`src/rtl/bool_truth_scanner_pkg.sv`:
```
// Shared types and constants for the 4-input truth-table scanner.
package bool_scan_pkg;

    localparam int VEC_W    = 4;
    localparam int N_VEC    = 16;
    localparam int SETTLE_W = 8;
    localparam int FAIL_W   = 5;

    // Reference function (a&b)|(c&d), bit i = y for vector i.
    localparam logic [N_VEC-1:0] TT_AB_OR_CD = 16'hF888;

    typedef enum logic [1:0] {
        IDLE   = 2'd0,
        DRIVE  = 2'd1,
        SAMPLE = 2'd2,
        DONE   = 2'd3
    } state_t;

endpackage

```
`src/rtl/bool_truth_scanner_if.sv`:
```
// Stimulus/response bundle between the scanner and whoever starts it and supplies y.
interface bool_truth_scanner_if;
    import bool_scan_pkg::*;

    // start is a request sampled only while the scanner is idle; done is a
    // one-cycle completion pulse and results stay valid until the next accepted start.
    logic                 start;
    logic [VEC_W-1:0]     vec_out;
    logic                 y_in;
    logic                 busy;
    logic                 done;
    logic                 pass;
    logic [N_VEC-1:0]     table_out;
    logic [FAIL_W-1:0]    fail_count;
    logic                 first_fail_valid;
    logic [VEC_W-1:0]     first_fail_idx;
    logic                 xz_seen;
    state_t               state_dbg;

    modport master (
        output start, y_in,
        input  vec_out, busy, done, pass, table_out, fail_count,
               first_fail_valid, first_fail_idx, xz_seen, state_dbg
    );

    modport slave (
        input  start, y_in,
        output vec_out, busy, done, pass, table_out, fail_count,
               first_fail_valid, first_fail_idx, xz_seen, state_dbg
    );

endinterface

```
`src/rtl/bool_truth_scanner.sv`:
```
// Walks all 16 {a,b,c,d} vectors, samples y after a settle window, and grades
// the captured truth table against an expected mask.
module bool_truth_scanner
    import bool_scan_pkg::*;
#(
    parameter int unsigned      SETTLE_CYCLES = 2,
    parameter logic [N_VEC-1:0] EXPECTED      = TT_AB_OR_CD
) (
    input logic                 clk,
    input logic                 rst_n,
    bool_truth_scanner_if.slave bus
);

    localparam logic [SETTLE_W-1:0] SETTLE_LAST = SETTLE_W'(SETTLE_CYCLES - 1);
    localparam logic [VEC_W-1:0]    IDX_LAST    = VEC_W'(N_VEC - 1);

    state_t              state_q;
    logic [VEC_W-1:0]    idx_q;
    logic [SETTLE_W-1:0] settle_q;
    logic [VEC_W-1:0]    vec_q;
    logic                busy_q;
    logic                done_q;
    logic                pass_q;
    logic [N_VEC-1:0]    table_q;
    logic [FAIL_W-1:0]   fail_q;
    logic                ffv_q;
    logic [VEC_W-1:0]    ffi_q;
    logic                xz_q;

    logic                y_one;
    logic                y_xz;
    logic                miss;
    logic [FAIL_W-1:0]   fail_d;
    logic                xz_d;

    // Only a clean 1 counts as 1; anything not cleanly 0 or 1 is flagged.
    always_comb begin
        y_one  = (bus.y_in === 1'b1);
        y_xz   = !((bus.y_in === 1'b0) || y_one);
        miss   = (y_one != EXPECTED[idx_q]);
        fail_d = miss ? fail_q + FAIL_W'(1) : fail_q;
        xz_d   = xz_q | y_xz;
    end

    always_ff @(posedge clk) begin
        if (!rst_n) begin
            state_q  <= IDLE;
            idx_q    <= '0;
            settle_q <= '0;
            vec_q    <= '0;
            busy_q   <= 1'b0;
            done_q   <= 1'b0;
            pass_q   <= 1'b0;
            table_q  <= '0;
            fail_q   <= '0;
            ffv_q    <= 1'b0;
            ffi_q    <= '0;
            xz_q     <= 1'b0;
        end else begin
            case (state_q)
                IDLE: begin
                    vec_q <= '0;
                    if (bus.start) begin
                        state_q  <= DRIVE;
                        idx_q    <= '0;
                        settle_q <= '0;
                        busy_q   <= 1'b1;
                        pass_q   <= 1'b0;
                        table_q  <= '0;
                        fail_q   <= '0;
                        ffv_q    <= 1'b0;
                        ffi_q    <= '0;
                        xz_q     <= 1'b0;
                    end
                end
                DRIVE: begin
                    settle_q <= settle_q + SETTLE_W'(1);
                    if (settle_q == SETTLE_LAST) begin
                        state_q <= SAMPLE;
                    end
                end
                SAMPLE: begin
                    table_q[idx_q] <= y_one;
                    fail_q         <= fail_d;
                    xz_q           <= xz_d;
                    if (miss && !ffv_q) begin
                        ffv_q <= 1'b1;
                        ffi_q <= idx_q;
                    end
                    if (idx_q == IDX_LAST) begin
                        state_q <= DONE;
                        done_q  <= 1'b1;
                        pass_q  <= (fail_d == '0) && !xz_d;
                    end else begin
                        state_q  <= DRIVE;
                        idx_q    <= idx_q + VEC_W'(1);
                        vec_q    <= idx_q + VEC_W'(1);
                        settle_q <= '0;
                    end
                end
                DONE: begin
                    state_q <= IDLE;
                    done_q  <= 1'b0;
                    busy_q  <= 1'b0;
                    vec_q   <= '0;
                end
                default: state_q <= IDLE;
            endcase
        end
    end

    assign bus.vec_out          = vec_q;
    assign bus.busy             = busy_q;
    assign bus.done             = done_q;
    assign bus.pass             = pass_q;
    assign bus.table_out        = table_q;
    assign bus.fail_count       = fail_q;
    assign bus.first_fail_valid = ffv_q;
    assign bus.first_fail_idx   = ffi_q;
    assign bus.xz_seen          = xz_q;
    assign bus.state_dbg        = state_q;

endmodule

```
`src/flat_wrapper.sv`:
```
// flat-port wrapper written by rule: the top's interface ports become plain ports
module bool_truth_scanner_flat import bool_scan_pkg::*;
#(
    parameter int unsigned      SETTLE_CYCLES = 2,
    parameter logic [N_VEC-1:0] EXPECTED      = TT_AB_OR_CD
)
  (clk, rst_n, bus_start, bus_y_in, bus_vec_out, bus_busy, bus_done, bus_pass, bus_table_out, bus_fail_count, bus_first_fail_valid, bus_first_fail_idx, bus_xz_seen, bus_state_dbg);
  bool_truth_scanner_if bus_i ();
  input logic clk;
  input logic rst_n;
  input wire logic [$bits(bus_i.start)-1:0] bus_start;
  input wire logic [$bits(bus_i.y_in)-1:0] bus_y_in;
  output wire logic [$bits(bus_i.vec_out)-1:0] bus_vec_out;
  output wire logic [$bits(bus_i.busy)-1:0] bus_busy;
  output wire logic [$bits(bus_i.done)-1:0] bus_done;
  output wire logic [$bits(bus_i.pass)-1:0] bus_pass;
  output wire logic [$bits(bus_i.table_out)-1:0] bus_table_out;
  output wire logic [$bits(bus_i.fail_count)-1:0] bus_fail_count;
  output wire logic [$bits(bus_i.first_fail_valid)-1:0] bus_first_fail_valid;
  output wire logic [$bits(bus_i.first_fail_idx)-1:0] bus_first_fail_idx;
  output wire logic [$bits(bus_i.xz_seen)-1:0] bus_xz_seen;
  output wire logic [$bits(bus_i.state_dbg)-1:0] bus_state_dbg;
  assign bus_i.start = bus_start;
  assign bus_i.y_in = bus_y_in;
  assign bus_vec_out = bus_i.vec_out;
  assign bus_busy = bus_i.busy;
  assign bus_done = bus_i.done;
  assign bus_pass = bus_i.pass;
  assign bus_table_out = bus_i.table_out;
  assign bus_fail_count = bus_i.fail_count;
  assign bus_first_fail_valid = bus_i.first_fail_valid;
  assign bus_first_fail_idx = bus_i.first_fail_idx;
  assign bus_xz_seen = bus_i.xz_seen;
  assign bus_state_dbg = bus_i.state_dbg;
  bool_truth_scanner #(.SETTLE_CYCLES(SETTLE_CYCLES), .EXPECTED(EXPECTED)) u_core (.clk(clk), .rst_n(rst_n), .bus(bus_i));
endmodule
```
`config.mk`:
```
export PLATFORM = asap7
export DESIGN_NAME = bool_truth_scanner_flat
export DESIGN_NICKNAME = d
export VERILOG_FILES = /design/src/rtl/bool_truth_scanner_pkg.sv /design/src/rtl/bool_truth_scanner_if.sv /design/src/rtl/bool_truth_scanner.sv /design/src/flat_wrapper.sv
export SDC_FILE = /design/constraint.sdc
export NUM_CORES = 1
export LEC_CHECK = 0
export ABC_CLOCK_PERIOD_IN_PS = 443
export BUFFER_PORTS_ARGS = -buffer_cell BUFx2_ASAP7_75t_R
export CORE_ASPECT_RATIO = 1.1
export CORE_MARGIN = 2
export CORE_UTILIZATION = 50
export CORNER = WC
export CTS_BUF_LIST = BUFx16f_ASAP7_75t_R
export CTS_CLUSTER_SIZE = 40
export DETAILED_ROUTE_END_ITERATION = 7
export PLACE_DENSITY = 0.72
export RECOVER_POWER = 25
export SETUP_SLACK_MARGIN = 20.0
export SLEW_MARGIN = 10
export SYNTH_ARGS = -nofsm -noshare
export SYNTH_HDL_FRONTEND = slang
export SYNTH_SLANG_ARGS = --single-unit
export TNS_END_PERCENT = 5
```
`constraint.sdc`:
```
# times in ps, capacitances in fF
create_clock -name clk -period 443 [get_ports clk]
set_input_delay 66.45 -clock clk [delete_from_list [all_inputs] [get_ports clk]]
set_output_delay 66.45 -clock clk [all_outputs]
set_load 5 [all_outputs]
```
# Word level (Yosys, flattened, before mapping)
# Memories as Yosys holds them, arrays and structs flattened. A register that Yosys moved wholly into a read port is not among the register bits.
# Cells that the tools add are included.
# totals
output_inout_bits,36
romBits,16
n_memories,1
regBits,48
wordCells,90
inputBits,4
# memory_table
name,words,word_bits,rd,rd_clocked_by_memory_dff,write_ports,line,source
(name not given),16,1,1,1,0,bool_truth_scanner.sv:40,miss = (y_one != EXPECTED[idx_q]);
# op_classes
eq_ne,13
n_addsub,3
n_reduce_logical,24
n_mux,34
n_bitwise,1
order_cmp,2
# op_table
operator,n
16-bit one-hot mux with 2 select lines,1
4-bit one-hot mux with 2 select lines,3
8-bit one-hot mux with 3 select lines,1
4-bit 2-to-1 mux,5
16-bit bitwise mux,1
16-bit 2-to-1 mux,1
8-bit 2-to-1 mux,2
3-bit AND reduction,4
5-bit 2-to-1 mux,2
1-bit one-hot mux with 2 select lines,5
5-bit one-hot mux with 2 select lines,1
2-bit AND reduction,5
"8-bit by 1-bit adder with 8-bit output, second input constant",1
"8-bit by 1-bit == test with 1-bit output, second input constant",1
2-bit one-hot mux with 4 select lines,1
2-bit nonzero test,4
1-bit 2-to-1 mux,7
2-bit 2-to-1 mux,3
"2-bit by 1-bit inequality test with 1-bit output, second input constant",3
"5-bit by 1-bit adder with 5-bit output, second input constant",1
5-bit logical NOT,1
"4-bit by 5-bit less-than comparator with 1-bit output, second input constant",1
"4-bit by 1-bit adder with 4-bit output, second input constant",1
1-bit demux with 4-bit select,1
other kinds (14),21

# Longest topological paths before layout
# Gate-level depths: netlist of run 1.
# depth
ltp_word,8
ltp_mapped,6
ltp_nobuf,4

# Worst setup path before layout of run 1
# Ideal clock, no wire load.
# synth_timing
kind,flip-flop to flip-flop
from,"register u_core.state_q[1], in the netlist u_core.bus.state_dbg[1]"
to,"register u_core.ffi_q[0], in the netlist u_core.bus.first_fail_idx[0]"
t_required_ps,415.4
synth_period_minus_slack_ps,407.6
slack_ps,35.4
setup_ps,27.6
t_arrival_ps,380.1
stages_incl_launch_ff,7
path_cell_list,DFFHQNx1 > INVx1 > BUFx3 > AND2x2 > AND4x1 > AO32x1 > BUFx2
# synth_via
elab_chain_len,3
# synth_lines
element,line,source
from (decl),bool_truth_scanner.sv:17,state_t state_q;
from (signal assigned),bool_truth_scanner.sv:47,state_q <= IDLE;
from (signal assigned),bool_truth_scanner.sv:64,state_q <= DRIVE;
from (signal assigned),bool_truth_scanner.sv:79,state_q <= SAMPLE;
2-bit == test / 2-bit logical NOT (equally long branches),bool_truth_scanner.sv:60,case (state_q)
"2-bit by 1-bit inequality test with 1-bit output (no source line), or another cell as far along",-,
3-bit AND reduction (no source line),-,
to (signal assigned),bool_truth_scanner.sv:88,ffi_q <= idx_q;
to (decl),bool_truth_scanner.sv:27,logic [VEC_W-1:0] ffi_q;
# Parallel ways exist; a longest one is shown, timed or not.
# A chain may end at the register's enable or synchronous reset.

# Final worst setup path of run 1
# layout_timing
from,"register u_core.state_q[1], in the netlist u_core.bus.state_dbg[1]"
to,register u_core.idx_q[1]
# layout_via
elab_chain_len,3
# layout_lines
element,line,source
2-bit == test / 2-bit logical NOT (equally long branches),bool_truth_scanner.sv:60,
2-bit inequality test (no source line) / 2-bit nonzero test (equally long branches),-,
3-bit AND reduction (no source line),-,
to (signal assigned),bool_truth_scanner.sv:96,idx_q <= idx_q + VEC_W'(1);
to (decl),bool_truth_scanner.sv:18,logic [VEC_W-1:0] idx_q;
# Parallel ways exist; a longest one is shown, timed or not.

==> metrics, run 1 <==
TritonCTS Buffers=5; PwrDens=5240 mW/mm^2; WP data required=480 ps; CTS tree=built; Mapped Cells=334; die height=13.5 um; Port-buffer cells=39; Final setup viols=0; sequential area share after synthesis=34.6%; mapped cell area=41.3 um^2; Wirelength per Cell=1.93 um; R2R Path Start=u_core.bus.state_dbg[1]$_SDFFE_PN0P_; hold depth=3; Slowest cell on crit path=OAI21x1; Peak supply drop=0.00195 V; r2r endpoint=u_core.idx_q[1]$_SDFFE_PN0P_; instance count on the critical path=4; Worst path max stage delay=128 ps; DPL Wire Length=628 um; Antenna Nets Post-Route=0; final hold violation count=0; CTS Hold Bufs=0; clock transition at the registers of the reported paths=17 ps; status=finished clean; clock sinks=49; RSZ-0062 raised after global routing=no; DRT Pass-1 Iters=3; Via-to-Cell Ratio=6.83; core area=78.8 um^2; top-count cell post-synth=DFFHQNx1; worst slew pin tran=227 ps; synth cell count leaders=49 x DFFHQNx1, 46 x INVx1, 37 x OA21x2, 28 x BUFx2, 27 x AND3x1; Initial Util=52.5%; utilization after layout=58.6%; # DRC=0; Max Freq=2.45 GHz; wire length on M4=63 um; Tot GR Track Use=5.86%; clock buffer depth=2; Worst Reg-to-Reg Cells=4; Vias=2,915; final worst setup slack=35.2 ps; Final #Nets=362; top-area cell type share of the netlist area=34.6%; dpl ws=37.8 ps; Bufs and invs on worst path=1; worst min-delay path class=in -> reg; gpl congestion=0.583; drt total wl=824 um; hold path endpoint=u_core.bus.table_out[15]$_SDFFE_PN0P_; Post-CTS Setup Bufs=0; worst-skew pair later-pin latency=57 ps; routed length on M2=338 um; Area contributors post-synth=DFFHQNx1 35%, OA21x2 9.1%, AND3x1 5.7%; CP Capture Type=flip-flop; startpoint type of the worst setup path=flip-flop; worst min-delay path startpoint=bus_y_in; setup TNS=0 ps; share of cells above drive strength 1=38.7%; Synth Flop Type=DFFHQNx1; placed cell area=44.4 um^2; area of the die=172 um^2; ANT cells=0; Core Rows=34; final worst-path cycle share=92.1%; fin crit period=408 ps; flop and latch count out of synthesis=49; Max Slew Vio Count=0; Synth-to-Final Area Change=11.7%; syn_nets=338; largest net degree at the start of global routing=33; Die W=12.7 um; Leak=0.635 uW; post-cts resize count=0; Async S/R FF share, synth=0%; Critical Path Fanout Max=18; Unique masters post-synth=31; MaxCap Viol Count=0; average size of a mapped cell=0.124 um^2; CP top delay family=compound AO/OA/AOI/OAI gates; Final Skew=3.29 ps; DR WL M3=402 um; drt initial violations=62; synth warn=1; worst path arrival time=444 ps; Ports=40; CP Class=reg -> reg; root buffer cell=BUFx16f; reg-to-reg slack, setup=35 ps; slew margin rel.=28.9%; Synth area leader=DFFHQNx1; first-pass GRT wire length=1330 um; worst-path cell chain=INVx1 -> OAI21x1 -> OA31x2 -> OA21x2; Design Area, Final=46.2 um^2; # H-tree levels=2; GR Overflow Total=0; vias in the first global route=2,668
-- cells in the final DEF (no fill, tap or decap), types with 5 or more instances in the layout --
cell      count
OR4x1         6
AND4x1       13
AOI211x1     10
AOI21x1       7
AND2x2       13
BUFx2        49
OR3x1         7
OAI21x1       6
OA31x2        8
INVx1        47
OA21x2       37
NOR2x1       12
AND3x1       27
BUFx16f       5
DFFHQNx1     49
OA211x2      13
NAND2x1      13
AO21x1       13
-- worst max-delay path by stage --
stage | slack (ps) | from | end
2_1_floorplan | 35 | u_core.bus.state_dbg[1]$_SDFFE_PN0P_ | u_core.bus.first_fail_idx[0]$_SDFFE_PN0P_
3_3_place_gp | 41 | u_core.bus.state_dbg[1]$_SDFFE_PN0P_ | u_core.settle_q[2]$_SDFFE_PN0P_
3_5_place_dp | 38 | u_core.bus.state_dbg[1]$_SDFFE_PN0P_ | u_core.settle_q[2]$_SDFFE_PN0P_
4_1_cts | 42 | u_core.bus.state_dbg[1]$_SDFFE_PN0P_ | u_core.idx_q[1]$_SDFFE_PN0P_
5_1_grt | 23 | u_core.bus.state_dbg[1]$_SDFFE_PN0P_ | u_core.idx_q[1]$_SDFFE_PN0P_
6_report | 35 | u_core.bus.state_dbg[1]$_SDFFE_PN0P_ | u_core.idx_q[1]$_SDFFE_PN0P_
-- final cells by class --
type	count	area (um^2)
Sequential cell	49	14.3
Tap cell	68	1.98
Inverter	47	2.07
Fill cell	442	32.6
Clock inverter	3	0.175
Multi-Input combinational cell	204	22.2
Timing Repair Buffer	51	3.86
Clock buffer	5	1.60
-- where the power goes --
part           leakage (uW)  internal, uW  switching, uW
clock network        0.0375          62.4           38.6
registers             0.124           106           1.41
logic                 0.473          10.7           21.9
total                 0.635           180           61.9
-- routing by layer --
layer	global-route usage (%)	up-vias	share of wire [%]
M3	12.0	134	49
M6	0	0	0
M1	-	1195	-
M5	1.27	0	2.3
M2	13.0	1562	41
M4	2.13	24	7.6
M7	0	-	0
-- stage by stage --
stage	cells	hold slack [ps]	power, uW
finish	427	88.9	242
global route	427	88.5	248
floorplan	334	94.5	140
detailed placement	419	101	144
global placement	419	97.5	144
CTS	427	88.8	243
-- sequential cells by signal, indices dropped and copies added, names as in the netlist, named ones only --
register                     cells
u_core.bus.table_out            16
u_core.settle_q                  8
u_core.bus.fail_count            5
u_core.bus.first_fail_idx        4
u_core.bus.vec_out               4
u_core.idx_q                     4
u_core.bus.state_dbg             2
u_core.bus.busy                  1
u_core.bus.done                  1
u_core.bus.first_fail_valid      1
u_core.bus.pass                  1
u_core.bus.xz_seen               1
-- tightest hold or removal path, stage by stage --
cell,delay [ps]
BUFx2,30
AND2x2,32
OA21x2,35
-- cell families after synthesis --
group	count (synthesis)	share of synthesized area (%)
flip-flops	49	34.6
AND/OR/NAND/NOR	100	22.4
XOR/XNOR	2	0.776
buffers and inverters	81	11.7
AO/OA/AOI/OAI	102	30.6
No activity file was read; power rests on OpenSTA's default activity.
==> run 2: changes to the inputs <==
Settings changed: CTS_BUF_LIST BUFx16f_ASAP7_75t_R to not set, SKIP_LAST_GASP set to 1.
==> run 2 against run 1 <==
Net effect:
- core utilization down 1.3 points
- global-route usage is 0.068 points lower
- maximum frequency up 1.0%
- largest power group unchanged
- setup slack gained 4.0 ps
- critical endpoint is now bus_state_dbg[0]
- flip-flop and latch count unchanged
- non-clock buffer count up 1
- largest cell class unchanged
- total power shrank 23%
==> metrics, run 2 (synthesis gave the netlist of run 1 again) <==
Core Rows=34; Peak supply drop=0.00133 V; die height=13.5 um; worst min-delay path class=in -> reg; CTS Hold Bufs=0; drt total wl=821 um; Critical Path Fanout Max=13; Vias=3,014; CP Class=reg -> out; core area=78.8 um^2; DRT Pass-1 Iters=3; clock buffer depth=2; CTS tree=built; worst-path cell chain=BUFx6f -> INVx2 -> BUFx2; largest net degree at the start of global routing=33; MaxCap Viol Count=0; setup TNS=0 ps; Tot GR Track Use=5.79%; Via-to-Cell Ratio=7.04; slew margin rel.=47.4%; Final setup viols=0; commonest non-fill, non-tap cell in the layout=BUFx2; worst-skew pair later-pin latency=86 ps; worst slew pin tran=168 ps; Sw Pwr=55.8 uW; Sequential Power Share=56.8%; Synth-to-Final Area Change=9.31%; area of the die=172 um^2; Initial Util=52.5%; clock transition at the registers of the reported paths=69 ps; CP Capture Type=output port; Net Sw Frac=29.8%; clock sinks=49; status=finished clean; Wirelength per Cell=1.92 um; Combinational Power Share=18.0%; Slowest cell on crit path=DFFHQNx1; Max Slew Vio Count=0; Antenna Nets Post-Route=0; TritonCTS Buffers=5; Final Skew=9.77 ps; Largest register FFs=16; GR Overflow Total=0; commonest non-fill, non-tap cells in the layout=55 x BUFx2, 49 x DFFHQNx1, 46 x INVx1; Post-CTS Setup Bufs=0; drt initial violations=60; fin crit period=404 ps; DPL Wire Length=628 um; first-pass GRT wire length=1320 um; Max Freq=2.48 GHz; Clock power frac=25.2%; Worst path max stage delay=118 ps; Die W=12.7 um; share of cells above drive strength 1=39.2%; # DRC=0; RSZ-0062 raised after global routing=no; post-cts resize count=0; worst path arrival time=337 ps; gpl congestion=0.583; ANT cells=0; startpoint type of the worst setup path=flip-flop; P_int=131 uW; PwrDens=4150 mW/mm^2; root buffer cell=BUFx2; final hold violation count=0; Hold Slack=45.7 ps; Port-buffer cells=39; # H-tree levels=2; WP data required=377 ps; Leak=0.609 uW; Ports=40; vias in the first global route=2,648; final worst-path cycle share=91.1%; reg-to-reg slack, setup=42 ps; Final #Nets=363
## run 2: layer usage
metal / global-route usage (%) / up-vias / wire (um) / share of wire (%)
M7: 0 / - / 0 / 0
M1: - / 1197 / - / -
M4: 1.92 / 24 / 70 / 8.5
M3: 11.8 / 176 / 396 / 48
M2: 13.1 / 1615 / 336 / 41
M6: 0 / 0 / 0 / 0
M5: 1.19 / 2 / 18 / 2.2
## run 2: layout make-up
type / instances / area [um^2]
flip-flops and latches: 49 / 14.3
fillers: 449 / 33.6
clock buffers: 7 / 0.554
inverters: 47 / 2.07
multi-input cells: 204 / 22.2
well taps: 68 / 1.98
clock inverters: 1 / 0.0729
repair buffers: 52 / 4.01
## run 2: path summary, 6_finish.rpt
check	endpoint	start	cells past startpoint
worst max-delay path	bus_state_dbg[0]	u_core.bus.state_dbg[0]$_SDFFE_PN0P_	3
worst min-delay path	u_core.bus.table_out[15]$_SDFFE_PN0P_	bus_y_in	3
worst min register to register	u_core.bus.vec_out[1]$_SDFFE_PN0P_	u_core.bus.vec_out[1]$_SDFFE_PN0P_	2
worst max register to register	u_core.bus.table_out[11]$_SDFFE_PN0P_	u_core.bus.state_dbg[1]$_SDFFE_PN0P_	5
## run 2: stage by stage
step / area [um^2] / total power (uW) / worst slack [ps] / utilization [%] / cells
2_1_floorplan: 41.3 / 140 / 35.4 / - / 334
3_3_place_gp: 44.4 / 144 / 40.8 / 56.4 / 419
3_5_place_dp: 44.4 / 144 / 37.8 / 56.4 / 419
4_1_cts: 45.1 / 187 / 24.6 / 57.2 / 427
5_1_grt: 45.2 / 193 / 24.2 / 57.3 / 428
6_report: 45.2 / 187 / 39.2 / 57.3 / 428
## run 2: power by group through the flow
stage | Combinational, uW | Clock, uW | Sequential [uW]
floorplan | 29.3 | 0 | 111
global placement | 32.8 | 0 | 111
detailed placement | 32.9 | 0 | 111
CTS | 33.0 | 47.9 | 106
global route | 35.3 | 51.1 | 107
finish | 33.7 | 47.3 | 106
## run 2: worst max-delay path: cells and delay by family, from the launching register on
| kind | cells | cell delay [ps] |
|---|---|---|
| buf+inv | 3 | 131 |
| flops | 1 | 118 |
==> run 3: changes to the inputs <==
Settings changed: ABC_AREA set to 1.
==> run 3 against run 2 <==
Net effect:
- synthesized cell count up 3.0%
- combinational power up 17%
- first-iteration DRC count down 40%
- clock power up 21%
- via count down 6.6%
- maximum frequency down 0.20%
- global-route usage down 0.37 points
- critical endpoint is now u_core.settle_q[0]$_SDFFE_PN0P_
- largest power group unchanged
==> metrics, run 3 <==
CP Class=reg -> reg; top-area cell type share of the netlist area=34.8%; Non-Filler Instances=452; Max Slew Vio Count=0; Clock power frac=27.8%; synth warn=1; Initial Util=52.4%; MaxCap Viol Count=0; Die W=12.6 um; Largest register FFs=16; FF/Latch Area=14.3 um^2; mapped cell area=41.0 um^2; syn_nets=348; Ports=40; Synth Flop Type=DFFHQNx1; synth cell count leaders=60 x INVx1, 49 x DFFHQNx1, 30 x NOR2x1, 25 x AOI21x1, 25 x NAND2x1; Design Area, Final=45.9 um^2; flop and latch count out of synthesis=49; utilization after layout=58.7%; Fill cells=443; status=finished clean; area of the die=171 um^2; drt total wl=754 um; CTS tree=built; clock buffer depth=2; Unique masters post-synth=35; # DRC=0; CP Capture Type=flip-flop; Sw Pwr=60.3 uW; sequential area share after synthesis=34.8%; root buffer cell=BUFx2; Net Sw Frac=29.2%; Max Freq=2.47 GHz; worst min-delay path class=in -> reg; vias in the first global route=2,553; RSZ-0062 raised after global routing=no; Critical Path Fanout Max=8; Tot Pwr=206 uW; Tot GR Track Use=5.42%; DRT Pass-1 Iters=3; multi-input logic area=21.8 um^2; Mapped Cells=344; fin crit period=405 ps; Port-buffer cells=39; Vias=2,816; Final #Nets=387; first-pass GRT wire length=1230 um; average size of a mapped cell=0.119 um^2; setup TNS=0 ps; TritonCTS Buffers=5; gpl congestion=0.554; Final setup viols=0; Leak=0.601 uW; commonest non-fill, non-tap cells in the layout=60 x INVx1, 56 x BUFx2, 48 x DFFHQNx1; cell count after placement=444; final hold violation count=0; commonest non-fill, non-tap cell in the layout=INVx1; DPL Wire Length=615 um; ANT cells=0; Synth area leader=DFFHQNx1; slew margin rel.=59.8%; largest net degree at the start of global routing=17; worst-skew pair later-pin latency=85 ps; clock transition at the registers of the reported paths=67 ps; Final Skew=9.20 ps; P_int=145 uW; worst path arrival time=468 ps; Async S/R FF share, synth=0%; Wirelength per Cell=1.67 um; Antenna Nets Post-Route=0; # H-tree levels=2; startpoint type of the worst setup path=flip-flop; Area contributors post-synth=DFFHQNx1 35%, AOI21x1 7.1%, INVx1 6.4%; Synth-to-Final Area Change=12.0%; die height=13.5 um; CTS Hold Bufs=0; WP data required=506 ps; core area=78.3 um^2; drt initial violations=36; clock sinks=49; GR Overflow Total=0; Combinational Power Share=19.2%; top-count cell post-synth=INVx1; Via-to-Cell Ratio=6.23; Core Rows=34; worst slew pin tran=129 ps; share of cells above drive strength 1=29.7%; placed cell area=45.1 um^2; Sequential Power Share=53.1%; PwrDens=4480 mW/mm^2; final worst-path cycle share=91.3%; Peak supply drop=0.00183 V
[run 3: changes by cell type in the layout (fill, tap and decap cells not counted), sizes merged, moves of 10 or more]
cell	previous run	this run
OA21	37	20
AND4	13	2
NOR2	12	38
INV	48	67
AOI21	7	25
NAND2	13	27
OA211	13	0
AND3	27	17
[run 3: worst max-delay path, stage by stage, from the launching register on]
cell and delay (ps):
DFFHQNx1 105, NOR2x2 40, NAND2x2 48, NAND2x2 26, AOI21x1 67, INVx3 31, NAND2x1 21, AND3x2 43
[run 3: layout make-up]
class                   instances  area share, %
multi-input cells             209           47.5
flip-flops and latches         49           31.1
repair buffers                 51           8.25
inverters                      67           6.92
well taps                      68           4.32
clock buffers                   8           1.84
[run 3: through the flow]
stage	hold slack, ps	setup slack (ps)
2_1_floorplan	74.5	46.8
3_3_place_gp	77.1	45.8
3_5_place_dp	77.6	39.4
4_1_cts	35.6	34.7
5_1_grt	32.9	22.4
6_report	35.6	38.4
[run 3: per-layer routing]
| metal | vias up | global-route usage [%] | routed length, um |
|---|---|---|---|
| M7 | - | 0 | 0 |
| M1 | 1170 | - | - |
| M2 | 1497 | 12.0 | 308 |
| M5 | 0 | 1.37 | 23 |
| M4 | 26 | 1.69 | 51 |
| M3 | 123 | 11.1 | 370 |
| M6 | 0 | 0 | 0 |
[run 3: final timing paths]
| kind | to | depth (start not counted) | slack (ps) | startpoint |
|---|---|---|---|---|
| worst max-delay path | u_core.settle_q[0]$_SDFFE_PN0P_ | 7 | 38 | u_core.idx_q[1]$_SDFFE_PN0P_ |
| worst min-delay path | u_core.bus.table_out[4]$_SDFFE_PN0P_ | 3 | 36 | rst_n |
| worst min register to register | u_core.bus.vec_out[3]$_SDFFE_PN0P_ | 1 | 76 | u_core.bus.vec_out[3]$_SDFFE_PN0P_ |
| worst max register to register | u_core.settle_q[0]$_SDFFE_PN0P_ | 7 | 38 | u_core.idx_q[1]$_SDFFE_PN0P_ |
[run 3: cell families (layout without fill, tap and decap cells)]
logic type                after synthesis  in the layout  share of synthesized area (%)
DFF                                    49             49                           34.8
and+or+nand+nor                       119            119                           28.6
AOI/OAI and AO/OA                      87             87                           23.5
buffers and inverters                  86            126                           11.9
xor gates and xnor gates                3              3                           1.17
[run 3: power groups by stage]
| stage | logic [uW] | registers, uW | clock network, uW |
|---|---|---|---|
| after floorplan | 36.3 | 112 | 0 |
| after global placement | 39.6 | 114 | 0 |
| after detailed placement | 39.6 | 114 | 0 |
| after CTS | 39.7 | 109 | 57.9 |
| after global routing | 41.3 | 110 | 60.8 |
| final | 39.5 | 109 | 57.2 |
[run 3: what timing repair did]
| item | 4_1_cts | 5_1_grt |
|---|---|---|
| hold endpoints to repair | 0 | 0 |
| setup buffers | 0 | 0 |
| resized for setup | 0 | 1 |
| setup endpoints to repair | 0 | 1 |
